### src/rtl/vae_batch_scheduler_pkg.sv
// ---------------------------------------------------------------------------
// vae_sched_pkg
// Shared definitions for the VAE batch scheduler slice:
//   - sched_state_t : scheduler FSM encoding (IDLE=0, LOAD=1, RUN=2, DRAIN=3)
//   - DEF_*         : default depths/widths of the forward_vae core buffers
//   - SKID_DEPTH    : entries in the output skid FIFO, SKID_CNT_W its count width
// ---------------------------------------------------------------------------
package vae_sched_pkg;

   typedef enum logic [1:0] {
      ST_IDLE  = 2'd0,
      ST_LOAD  = 2'd1,
      ST_RUN   = 2'd2,
      ST_DRAIN = 2'd3
   } sched_state_t;

   localparam int DEF_MEM_DEPTH_IN   = 20;
   localparam int DEF_MEM_DEPTH_OUT  = 11;
   localparam int DEF_ADDR_WIDTH_IN  = 5;
   localparam int DEF_ADDR_WIDTH_OUT = 4;
   localparam int DEF_DATA_WIDTH     = 64;

   localparam int SKID_DEPTH = 2;
   localparam int SKID_CNT_W = $clog2(SKID_DEPTH + 1);

endpackage

### src/rtl/vae_batch_scheduler_if.sv
// ---------------------------------------------------------------------------
// vae_batch_scheduler_if
// AXI4-Stream style channel used for both the sample input and result output.
// Signals: tvalid, tready, tdata[DATA_WIDTH-1:0], tlast.
// Modports:
//   master : drives tvalid/tdata/tlast, receives tready
//   slave  : receives tvalid/tdata/tlast, drives tready
// ---------------------------------------------------------------------------
interface vae_batch_scheduler_if
   import vae_sched_pkg::*;
#(
   parameter int DATA_WIDTH = DEF_DATA_WIDTH
);

   logic                  tvalid;
   logic                  tready;
   logic [DATA_WIDTH-1:0] tdata;
   logic                  tlast;

   modport master (output tvalid, output tdata, output tlast, input tready);
   modport slave  (input tvalid, input tdata, input tlast, output tready);

endinterface

### src/rtl/vae_batch_scheduler_skid_fifo.sv
// ---------------------------------------------------------------------------
// vae_skid_fifo
// Small register FIFO (SKID_DEPTH entries) that decouples core read latency
// from downstream backpressure. The head entry stays stable until popped.
// Ports:
//   clk, reset    : clock and synchronous active-high reset
//   i_push        : write i_pushData this cycle
//   i_pushData    : entry to store
//   o_popValid    : FIFO holds at least one entry
//   i_popReady    : consumer takes the head entry when o_popValid is high
//   o_popData     : head entry
//   o_count       : number of stored entries
// ---------------------------------------------------------------------------
module vae_skid_fifo
   import vae_sched_pkg::*;
#(
   parameter int WIDTH = DEF_DATA_WIDTH + 1
) (
   input  logic                  clk,
   input  logic                  reset,
   input  logic                  i_push,
   input  logic [WIDTH-1:0]      i_pushData,
   output logic                  o_popValid,
   input  logic                  i_popReady,
   output logic [WIDTH-1:0]      o_popData,
   output logic [SKID_CNT_W-1:0] o_count
);

   localparam logic [SKID_CNT_W-1:0] FULL_CNT = SKID_CNT_W'(SKID_DEPTH);

   logic [WIDTH-1:0]      r_mem [SKID_DEPTH];
   logic                  r_wrPtr;
   logic                  r_rdPtr;
   logic [SKID_CNT_W-1:0] r_count;
   logic                  w_pop;
   logic                  w_push;

   assign w_pop      = i_popReady && (r_count != '0);
   assign w_push     = i_push && ((r_count != FULL_CNT) || w_pop);
   assign o_popValid = (r_count != '0);
   assign o_popData  = r_mem[r_rdPtr];
   assign o_count    = r_count;

   // Storage, pointers and occupancy; a simultaneous push and pop leaves the count unchanged.
   always_ff @(posedge clk) begin
      if (reset) begin
         for (int i = 0; i < SKID_DEPTH; i++) begin
            r_mem[i] <= '0;
         end
         r_wrPtr <= 1'b0;
         r_rdPtr <= 1'b0;
         r_count <= '0;
      end else begin
         if (w_push) begin
            r_mem[r_wrPtr] <= i_pushData;
            r_wrPtr        <= ~r_wrPtr;
         end
         if (w_pop) begin
            r_rdPtr <= ~r_rdPtr;
         end
         case ({w_push, w_pop})
            2'b10:   r_count <= r_count + 1'b1;
            2'b01:   r_count <= r_count - 1'b1;
            default: r_count <= r_count;
         endcase
      end
   end

endmodule

### src/rtl/vae_batch_scheduler.sv
// ---------------------------------------------------------------------------
// vae_batch_scheduler
// Drives the forward_vae core over a batch of samples: loads MEM_DEPTH_IN
// words per sample from s_axis into the core, runs the core until
// core_finish, then streams MEM_DEPTH_OUT result words out on m_axis through
// a 2-entry skid FIFO with full backpressure support.
// Ports:
//   aclk, areset      : clock, synchronous active-high reset
//   cfg_batch_len     : samples per batch (0 treated as 1), latched leaving IDLE
//   s_axis (slave)    : input sample words, tlast on the last word of a sample
//   m_axis (master)   : result words, tlast on the last word of the batch
//   core_start/core_in_addr/core_din : core input buffer write port
//   core_rd_en/core_finish           : core run enable and completion level
//   core_en_out/core_out_addr/core_dout : core output read port (1-cycle latency)
//   busy, batch_done, err_framing    : status (busy, completion pulse, sticky tlast error)
// Optional: define VAE_SCHED_PERF_CNT_EN to add perf_run_cycles[31:0], the
// number of cycles spent in RUN during the current batch.
// ---------------------------------------------------------------------------
module vae_batch_scheduler
   import vae_sched_pkg::*;
#(
   parameter int MEM_DEPTH_IN   = DEF_MEM_DEPTH_IN,
   parameter int MEM_DEPTH_OUT  = DEF_MEM_DEPTH_OUT,
   parameter int ADDR_WIDTH_IN  = DEF_ADDR_WIDTH_IN,
   parameter int ADDR_WIDTH_OUT = DEF_ADDR_WIDTH_OUT,
   parameter int DATA_WIDTH     = DEF_DATA_WIDTH
) (
   input  logic                      aclk,
   input  logic                      areset,
   input  logic [15:0]               cfg_batch_len,
   vae_batch_scheduler_if.slave      s_axis,
   vae_batch_scheduler_if.master     m_axis,
   output logic                      core_start,
   output logic [ADDR_WIDTH_IN-1:0]  core_in_addr,
   output logic [DATA_WIDTH-1:0]     core_din,
   output logic                      core_rd_en,
   input  logic                      core_finish,
   output logic                      core_en_out,
   output logic [ADDR_WIDTH_OUT-1:0] core_out_addr,
   input  logic [DATA_WIDTH-1:0]     core_dout,
   output logic                      busy,
   output logic                      batch_done,
   output logic                      err_framing
`ifdef VAE_SCHED_PERF_CNT_EN
   ,
   output logic [31:0]               perf_run_cycles
`endif
);

   localparam int RD_W = ADDR_WIDTH_OUT + 1;
   localparam int CR_W = SKID_CNT_W + 1;
   localparam logic [ADDR_WIDTH_IN-1:0] WORD_LAST = ADDR_WIDTH_IN'(MEM_DEPTH_IN - 1);
   localparam logic [RD_W-1:0]          RD_LAST   = RD_W'(MEM_DEPTH_OUT - 1);
   localparam logic [RD_W-1:0]          RD_END    = RD_W'(MEM_DEPTH_OUT);

   sched_state_t           r_state;
   logic [ADDR_WIDTH_IN-1:0] r_wordCnt;
   logic [RD_W-1:0]        r_rdCnt;
   logic [15:0]            r_sampleCnt;
   logic [15:0]            r_batchLen;
   logic                   r_sTready;
   logic                   r_coreRdEn;
   logic                   r_busy;
   logic                   r_batchDone;
   logic                   r_errFraming;
   logic                   r_inflight;
   logic                   r_inflightLast;

   logic                   w_inHs;
   logic                   w_wordLast;
   logic                   w_lastSample;
   logic                   w_fifoValid;
   logic [DATA_WIDTH:0]    w_fifoHead;
   logic [SKID_CNT_W-1:0]  w_fifoCount;
   logic                   w_pop;
   logic [CR_W-1:0]        w_credit;
   logic                   w_issue;
   logic                   w_drainDone;

   assign w_inHs       = (r_state == ST_LOAD) && s_axis.tvalid;
   assign w_wordLast   = (r_wordCnt == WORD_LAST);
   assign w_lastSample = (r_sampleCnt == (r_batchLen - 16'd1));
   assign w_pop        = w_fifoValid && m_axis.tready;

   // Slots already claimed by stored or in-flight words; a word leaving this
   // cycle frees its slot so reads can be issued every cycle under full ready.
   assign w_credit    = {1'b0, w_fifoCount} + CR_W'(r_inflight) - CR_W'(w_pop);
   assign w_issue     = (r_state == ST_DRAIN) && (r_rdCnt < RD_END) &&
                        (w_credit < CR_W'(SKID_DEPTH));
   assign w_drainDone = (r_state == ST_DRAIN) && (r_rdCnt == RD_END) &&
                        !r_inflight && (w_fifoCount == '0);

   // Everything is forced to 0 while reset is held, including the cycle
   // before the reset edge is taken.
   assign s_axis.tready = r_sTready && !areset;
   assign core_start    = w_inHs && !areset;
   assign core_in_addr  = areset ? '0 : r_wordCnt;
   assign core_din      = areset ? '0 : s_axis.tdata;
   assign core_rd_en    = r_coreRdEn && !areset;
   assign core_en_out   = w_issue && !areset;
   assign core_out_addr = areset ? '0 : r_rdCnt[ADDR_WIDTH_OUT-1:0];
   assign m_axis.tvalid = w_fifoValid && !areset;
   assign m_axis.tdata  = areset ? '0 : w_fifoHead[DATA_WIDTH-1:0];
   assign m_axis.tlast  = w_fifoValid && w_fifoHead[DATA_WIDTH] && !areset;
   assign busy          = r_busy && !areset;
   assign batch_done    = r_batchDone && !areset;
   assign err_framing   = r_errFraming && !areset;

   // Scheduler FSM; tready, rd_en, busy and batch_done are registered
   // alongside the state so they change on the same edge as the transition.
   always_ff @(posedge aclk) begin
      if (areset) begin
         r_state      <= ST_IDLE;
         r_wordCnt    <= '0;
         r_rdCnt      <= '0;
         r_sampleCnt  <= '0;
         r_batchLen   <= '0;
         r_sTready    <= 1'b0;
         r_coreRdEn   <= 1'b0;
         r_busy       <= 1'b0;
         r_batchDone  <= 1'b0;
         r_errFraming <= 1'b0;
      end else begin
         r_batchDone <= 1'b0;
         case (r_state)
            ST_IDLE: begin
               if (s_axis.tvalid) begin
                  r_batchLen  <= (cfg_batch_len == 16'd0) ? 16'd1 : cfg_batch_len;
                  r_sampleCnt <= '0;
                  r_wordCnt   <= '0;
                  r_rdCnt     <= '0;
                  r_sTready   <= 1'b1;
                  r_busy      <= 1'b1;
                  r_state     <= ST_LOAD;
               end
            end
            ST_LOAD: begin
               if (w_inHs) begin
                  if (s_axis.tlast != w_wordLast) begin
                     r_errFraming <= 1'b1;
                  end
                  if (w_wordLast) begin
                     r_wordCnt  <= '0;
                     r_sTready  <= 1'b0;
                     r_coreRdEn <= 1'b1;
                     r_state    <= ST_RUN;
                  end else begin
                     r_wordCnt <= r_wordCnt + 1'b1;
                  end
               end
            end
            ST_RUN: begin
               if (core_finish) begin
                  r_coreRdEn <= 1'b0;
                  r_state    <= ST_DRAIN;
               end
            end
            ST_DRAIN: begin
               if (w_issue) begin
                  r_rdCnt <= r_rdCnt + 1'b1;
               end
               if (w_drainDone) begin
                  r_rdCnt <= '0;
                  if (w_lastSample) begin
                     r_batchDone <= 1'b1;
                     r_busy      <= 1'b0;
                     r_state     <= ST_IDLE;
                  end else begin
                     r_sampleCnt <= r_sampleCnt + 16'd1;
                     r_sTready   <= 1'b1;
                     r_state     <= ST_LOAD;
                  end
               end
            end
            default: r_state <= ST_IDLE;
         endcase
      end
   end

   // One-cycle read pipeline: core_dout becomes valid the cycle after issue,
   // carrying the end-of-batch marker computed at issue time.
   always_ff @(posedge aclk) begin
      if (areset) begin
         r_inflight     <= 1'b0;
         r_inflightLast <= 1'b0;
      end else begin
         r_inflight     <= w_issue;
         r_inflightLast <= w_issue && (r_rdCnt == RD_LAST) && w_lastSample;
      end
   end

   vae_skid_fifo #(
      .WIDTH (DATA_WIDTH + 1)
   ) u_skidFifo (
      .clk        (aclk),
      .reset      (areset),
      .i_push     (r_inflight),
      .i_pushData ({r_inflightLast, core_dout}),
      .o_popValid (w_fifoValid),
      .i_popReady (m_axis.tready),
      .o_popData  (w_fifoHead),
      .o_count    (w_fifoCount)
   );

`ifdef VAE_SCHED_PERF_CNT_EN
   logic [31:0] r_perfRunCycles;

   // RUN-cycle counter for the current batch; restarts when a batch begins
   // and holds after completion.
   always_ff @(posedge aclk) begin
      if (areset) begin
         r_perfRunCycles <= '0;
      end else if ((r_state == ST_IDLE) && s_axis.tvalid) begin
         r_perfRunCycles <= '0;
      end else if (r_state == ST_RUN) begin
         r_perfRunCycles <= r_perfRunCycles + 32'd1;
      end
   end

   assign perf_run_cycles = areset ? '0 : r_perfRunCycles;
`endif

endmodule

### src/flat_wrapper.sv
// flat-port wrapper written by rule: the top's interface ports become plain ports
module vae_batch_scheduler_flat import vae_sched_pkg::*;
#(
   parameter int MEM_DEPTH_IN   = DEF_MEM_DEPTH_IN,
   parameter int MEM_DEPTH_OUT  = DEF_MEM_DEPTH_OUT,
   parameter int ADDR_WIDTH_IN  = DEF_ADDR_WIDTH_IN,
   parameter int ADDR_WIDTH_OUT = DEF_ADDR_WIDTH_OUT,
   parameter int DATA_WIDTH     = DEF_DATA_WIDTH
)
  (aclk, areset, cfg_batch_len, core_start, core_in_addr, core_din, core_rd_en, core_finish, core_en_out, core_out_addr, core_dout, busy, batch_done, err_framing, s_axis_tvalid, s_axis_tdata, s_axis_tlast, s_axis_tready, m_axis_tvalid, m_axis_tdata, m_axis_tlast, m_axis_tready);
  vae_batch_scheduler_if #(.DATA_WIDTH(DATA_WIDTH)) s_axis_i ();
  vae_batch_scheduler_if #(.DATA_WIDTH(DATA_WIDTH)) m_axis_i ();
  input  logic aclk;
  input  logic areset;
  input  logic [15:0] cfg_batch_len;
  output logic core_start;
  output logic [ADDR_WIDTH_IN-1:0] core_in_addr;
  output logic [DATA_WIDTH-1:0] core_din;
  output logic core_rd_en;
  input  logic core_finish;
  output logic core_en_out;
  output logic [ADDR_WIDTH_OUT-1:0] core_out_addr;
  input  logic [DATA_WIDTH-1:0] core_dout;
  output logic busy;
  output logic batch_done;
  output logic err_framing;
  input wire logic [$bits(s_axis_i.tvalid)-1:0] s_axis_tvalid;
  input wire logic [$bits(s_axis_i.tdata)-1:0] s_axis_tdata;
  input wire logic [$bits(s_axis_i.tlast)-1:0] s_axis_tlast;
  output wire logic [$bits(s_axis_i.tready)-1:0] s_axis_tready;
  output wire logic [$bits(m_axis_i.tvalid)-1:0] m_axis_tvalid;
  output wire logic [$bits(m_axis_i.tdata)-1:0] m_axis_tdata;
  output wire logic [$bits(m_axis_i.tlast)-1:0] m_axis_tlast;
  input wire logic [$bits(m_axis_i.tready)-1:0] m_axis_tready;
  assign s_axis_i.tvalid = s_axis_tvalid;
  assign s_axis_i.tdata = s_axis_tdata;
  assign s_axis_i.tlast = s_axis_tlast;
  assign s_axis_tready = s_axis_i.tready;
  assign m_axis_tvalid = m_axis_i.tvalid;
  assign m_axis_tdata = m_axis_i.tdata;
  assign m_axis_tlast = m_axis_i.tlast;
  assign m_axis_i.tready = m_axis_tready;
  vae_batch_scheduler #(.MEM_DEPTH_IN(MEM_DEPTH_IN), .MEM_DEPTH_OUT(MEM_DEPTH_OUT), .ADDR_WIDTH_IN(ADDR_WIDTH_IN), .ADDR_WIDTH_OUT(ADDR_WIDTH_OUT), .DATA_WIDTH(DATA_WIDTH)) u_core (.aclk(aclk), .areset(areset), .cfg_batch_len(cfg_batch_len), .s_axis(s_axis_i), .m_axis(m_axis_i), .core_start(core_start), .core_in_addr(core_in_addr), .core_din(core_din), .core_rd_en(core_rd_en), .core_finish(core_finish), .core_en_out(core_en_out), .core_out_addr(core_out_addr), .core_dout(core_dout), .busy(busy), .batch_done(batch_done), .err_framing(err_framing));
endmodule
### config.mk
export PLATFORM = ihp-sg13g2
export DESIGN_NAME = vae_batch_scheduler_flat
export DESIGN_NICKNAME = d
export VERILOG_FILES = /design/src/rtl/vae_batch_scheduler_pkg.sv /design/src/rtl/vae_batch_scheduler_if.sv /design/src/rtl/vae_batch_scheduler_skid_fifo.sv /design/src/rtl/vae_batch_scheduler.sv /design/src/flat_wrapper.sv
export SDC_FILE = /design/constraint.sdc
export NUM_CORES = 1
export LEC_CHECK = 0
export BUFFER_PORTS_ARGS = -buffer_cell sg13g2_buf_4
export CAP_MARGIN = 20
export CORE_ASPECT_RATIO = 0.8
export CORE_UTILIZATION = 54
export DETAILED_ROUTE_END_ITERATION = 10
export PLACE_DENSITY = 0.82
export SETUP_SLACK_MARGIN = 0.5
export SLEW_MARGIN = 20
export SYNTH_ARGS = -nofsm -noshare
export SYNTH_HDL_FRONTEND = slang
export SYNTH_SLANG_ARGS = --single-unit
### constraint.sdc
create_clock -name aclk -period 2.7 [get_ports aclk]
set_clock_uncertainty 0.2 [all_clocks]
set_input_delay 0.54 -clock aclk [delete_from_list [all_inputs] [get_ports aclk]]
set_output_delay 0.54 -clock aclk [all_outputs]
set_load 0.01 [all_outputs]
==> results.md <==
* **status** finished with violations
* **violated checks** max-fanout violations
* **start-to-end type of the worst setup path** reg2out
* **global-route usage over all layers** 11.9%
* **cell leakage power** 671 nW
* **Worst R2R End** u_core.r_busy
* **category of the worst setup path capture point** primary output
* **pin slew with the least headroom to its limit** 440 ps
* **detailed placer's ending HPWL** 35300 µm
* **average detailed-routed wire length per instance** 24.4 µm
* **Arrival @ worst endpoint** 1370 ps
* **synth-to-layout area growth** 40.2%
* **max cap viols** 0
* **clock network fraction of total power** 37.5%
* **sinks on the clock net** 186
* **sequential fraction of design power** 54.5%
* **worst-case reg-to-reg path depth** 10
* **path type of the worst min-delay path** reg2reg
* **Yosys top cell by area** dfrbpq_1
* **number of nets in the final layout** 1934
* **Max H-tree Level** 5
* **Synth top area share** 50.0%
* **maximum clock frequency** 0.474 GHz
* **worst min-delay path endpoint** u_core.u_skidFifo.r_mem[1][64]
* **combinational share of power** 8.0%
* **flop-to-flop setup slack** 620 ps
* **number of standard cells in the layout, taps in and fillers out** 1788
* **slowest cell on the critical path** nand4_1
* **Via density** 5.31
* **final RePlAce weighted congestion** 0.587
* **most common library cells after synthesis** 248 x nand2_1, 186 x dfrbpq_1, 97 x buf_1, 96 x a21oi_1, 86 x o21ai_1
* **1st-pass router iterations** 5
* **number of remaining DRC errors** 0
* **setup repair after global routing missed its margin** no
* **instance count after placement with tap cells included** 1727
* **final number of setup-violating endpoints** 0
* **pin count of the biggest net entering global routing** 17
* **root cell of the clock tree** buf_8
* **wirelength, routed** 43600 µm
* **ratio of cells with drive above 1 in the final layout** 20.7%
* **# diodes** 0
* **Floorplan Core Area** 33300 µm²
* **Mapped Cells** 1226
* **most common cell in the synthesized netlist** nand2_1
* **total via count after detailed routing** 9502
* **starting density of the core** 54.7%
* **final critical path time including I/O delays and setup** 2110 ps
* **io pins** 296
* **library cells used by synthesis** 34
* **floorplan die area** 47900 µm²
* **number of port buffers** 295
* **FILL cells** 1484
* **residual overflow from global routing** 0
* **slowest cell delay on critical path** 230 ps
* **total negative slack** 0 ps
* **top post-synthesis cells by area** dfrbpq_1 50%, nand2_1 9.9%, a21oi_1 4.8%
* **Hold Path Origin** u_core.r_inflightLast
* **initial antenna violation count** 0
* **clock latency reported for the late side of the worst-skew pair** 370 ps
* **Synth Area per Inst** 14.9 µm²
* **Iter 0 DRT Violations** 481
* **sequential fraction of the synthesis area** 50.0%
* **Metal4 wire len** 714 µm
* **Clock Pin Slew Worst Setup and Hold Paths** 30 ps
* **overall die height** 199 µm
* **TritonCTS Buffers** 49
* **number of max-fanout violations in the final report** 1
* **switching power summed over all nets** 1.19 mW
* **clock buffer depth** 3
* **cell chain of the critical path** nand2b_1 > a221oi_1 > nand4_1 > nor2_1 > buf_4
* **synthesis-stage register bit count** 186
* **Most used DFF post-synth** dfrbpq_1
* **IR drop worst, VDD** 3880 µV
* **Required @ worst endpoint** 1960 ps
* **number of buffers and inverters on the critical path** 1
* **reg-to-reg startpoint** u_core.r_batchLen[5]
* **Final Slew Violations** 0
* **worst rel slew slack** 82.5%
* **total of warnings raised by yosys** 1
* **dominant delay contributor by cell family on the critical path** simple AND/OR/NAND/NOR gates
* **post-route worst hold slack** 91.7 ps
* **wire length of the first global-routing pass** 67000 µm
* **share of the clock period used by the worst path** 78.1%
* **pwr/cell area** 276 nW/µm²
* **Syn Std Cell Area** 18200 µm²
* **CP startpoint kind** flip-flop
* **row cnt** 43
* **post-route antenna net violation count** 0
* **vias in the first global route** 9736
* **switching power as a share of total power** 16.9%
* **CTS tree** built
* **detailed-routing wirelength on Metal2** 22300 µm
* **final hold viol count** 0
* **routed wire length on Metal3** 20500 µm
* **die extent in x** 240 µm
* **worst-path fanout max** 7
* **hold-critical path depth** 2
* **tapcell count** 0
* **Internal** 5.85 mW
worst reg2reg max path, delay by kind of cell (launching register included):
kind	cells	stage delay, ps
compound gates	3	270
buf+inv	2	280
flops	1	230
simple gates	5	990
layer usage:
metal   track usage [%]  part of all wire [%]  vias to the layer above
Metal1                -                     -                     5123
Metal3             19.8                    47                      164
Metal5                0                     0                        -
Metal4                0                   1.6                        0
Metal2             28.8                    51                     4215
stage by stage:
stage / utilization (%) / area [µm²] / setup slack [ps] / power, mW
final: 76.7 / 25600 / 592 / 7.04
after global routing: 76.7 / 25600 / 484 / 7.23
after CTS: 76.5 / 25500 / 516 / 7.05
after detailed placement: 71.9 / 23900 / 573 / 4.42
after global placement: 71.9 / 23900 / 586 / 4.41
after floorplan: - / 19600 / 731 / 4.14
cell type report:
cell class | instances | area (µm²) | area share (%)
tie cells | 186 | 1350 | 5.28
clock inverters | 6 | 32.7 | 0.128
multi-input cells | 846 | 7770 | 30.4
inverters | 85 | 463 | 1.81
repair buffers | 430 | 5320 | 20.8
clock buffers | 49 | 1500 | 5.88
flip-flops and latches | 186 | 9110 | 35.7
registers in the layout, summed over array words and instances (netlist names), named ones only:
name,flops
u_core.r_batchDone,1
u_core.r_batchLen,16
u_core.r_busy,1
u_core.r_coreRdEn,1
u_core.r_errFraming,1
u_core.r_inflight,1
u_core.r_inflightLast,1
u_core.r_rdCnt,5
u_core.r_sTready,1
u_core.r_sampleCnt,16
u_core.r_state,2
u_core.r_wordCnt,5
u_core.u_skidFifo.o_count,2
u_core.u_skidFifo.r_mem,130
u_core.u_skidFifo.r_rdPtr,1
u_core.u_skidFifo.r_wrPtr,1
power groups by stage:
| stage | registers (mW) | logic [mW] | clock network (mW) |
|---|---|---|---|
| floorplan | 3.85 | 0.285 | 0 |
| global placement | 3.86 | 0.543 | 0 |
| detailed placement | 3.87 | 0.551 | 0 |
| CTS | 3.83 | 0.557 | 2.66 |
| global route | 3.84 | 0.617 | 2.77 |
| finish | 3.84 | 0.567 | 2.64 |
how the worst max path moves through the flow:
stage               cells after the start                             end               from  slack (ps)
finish                                  5                     core_en_out  u_core.r_inflight         590
floorplan                               5                     core_en_out             areset         730
detailed placement                      6                     core_en_out      m_axis_tready         570
global placement                        8  u_core.u_skidFifo.r_mem[1][46]             areset         590
global route                            6                m_axis_tdata[28]          flip-flop         480
CTS                                     6                m_axis_tdata[41]          flip-flop         520
layout by cell type (no fill, tap or decap), types with 11 or more instances in the layout:
| master | n |
|---|---|
| nand2_1 | 247 |
| nand2b_1 | 72 |
| buf_1 | 115 |
| and3_1 | 11 |
| dfrbpq_1 | 185 |
| xnor2_1 | 14 |
| a21oi_1 | 95 |
| buf_16 | 16 |
| and2_1 | 15 |
| o21ai_1 | 86 |
| nand3_1 | 20 |
| nor2b_1 | 84 |
| a22oi_1 | 69 |
| buf_8 | 34 |
| nor3_1 | 27 |
| inv_1 | 91 |
| nand4_1 | 12 |
| tiehi | 186 |
| nor2_1 | 33 |
| buf_2 | 17 |
| buf_4 | 297 |
cells by family after synthesis:
logic type	after synthesis	share of synthesized area (%)
xor+xnor	24	1.91
compound gates	261	13.9
flops	186	50.0
other cells	1	0.0398
simple gates	550	25.5
buf+inv	193	7.45
mux	11	1.20
what timing repair did:
action / in CTS / in global routing
setup endpoints to repair: 26 / 30
setup buffers: 1 / 5
hold buffers: 0 / 0
gates resized for setup: 3 / 10
gates cloned: 0 / 0
pin swaps: 1 / 6
Power figures use the tool's default switching activity.
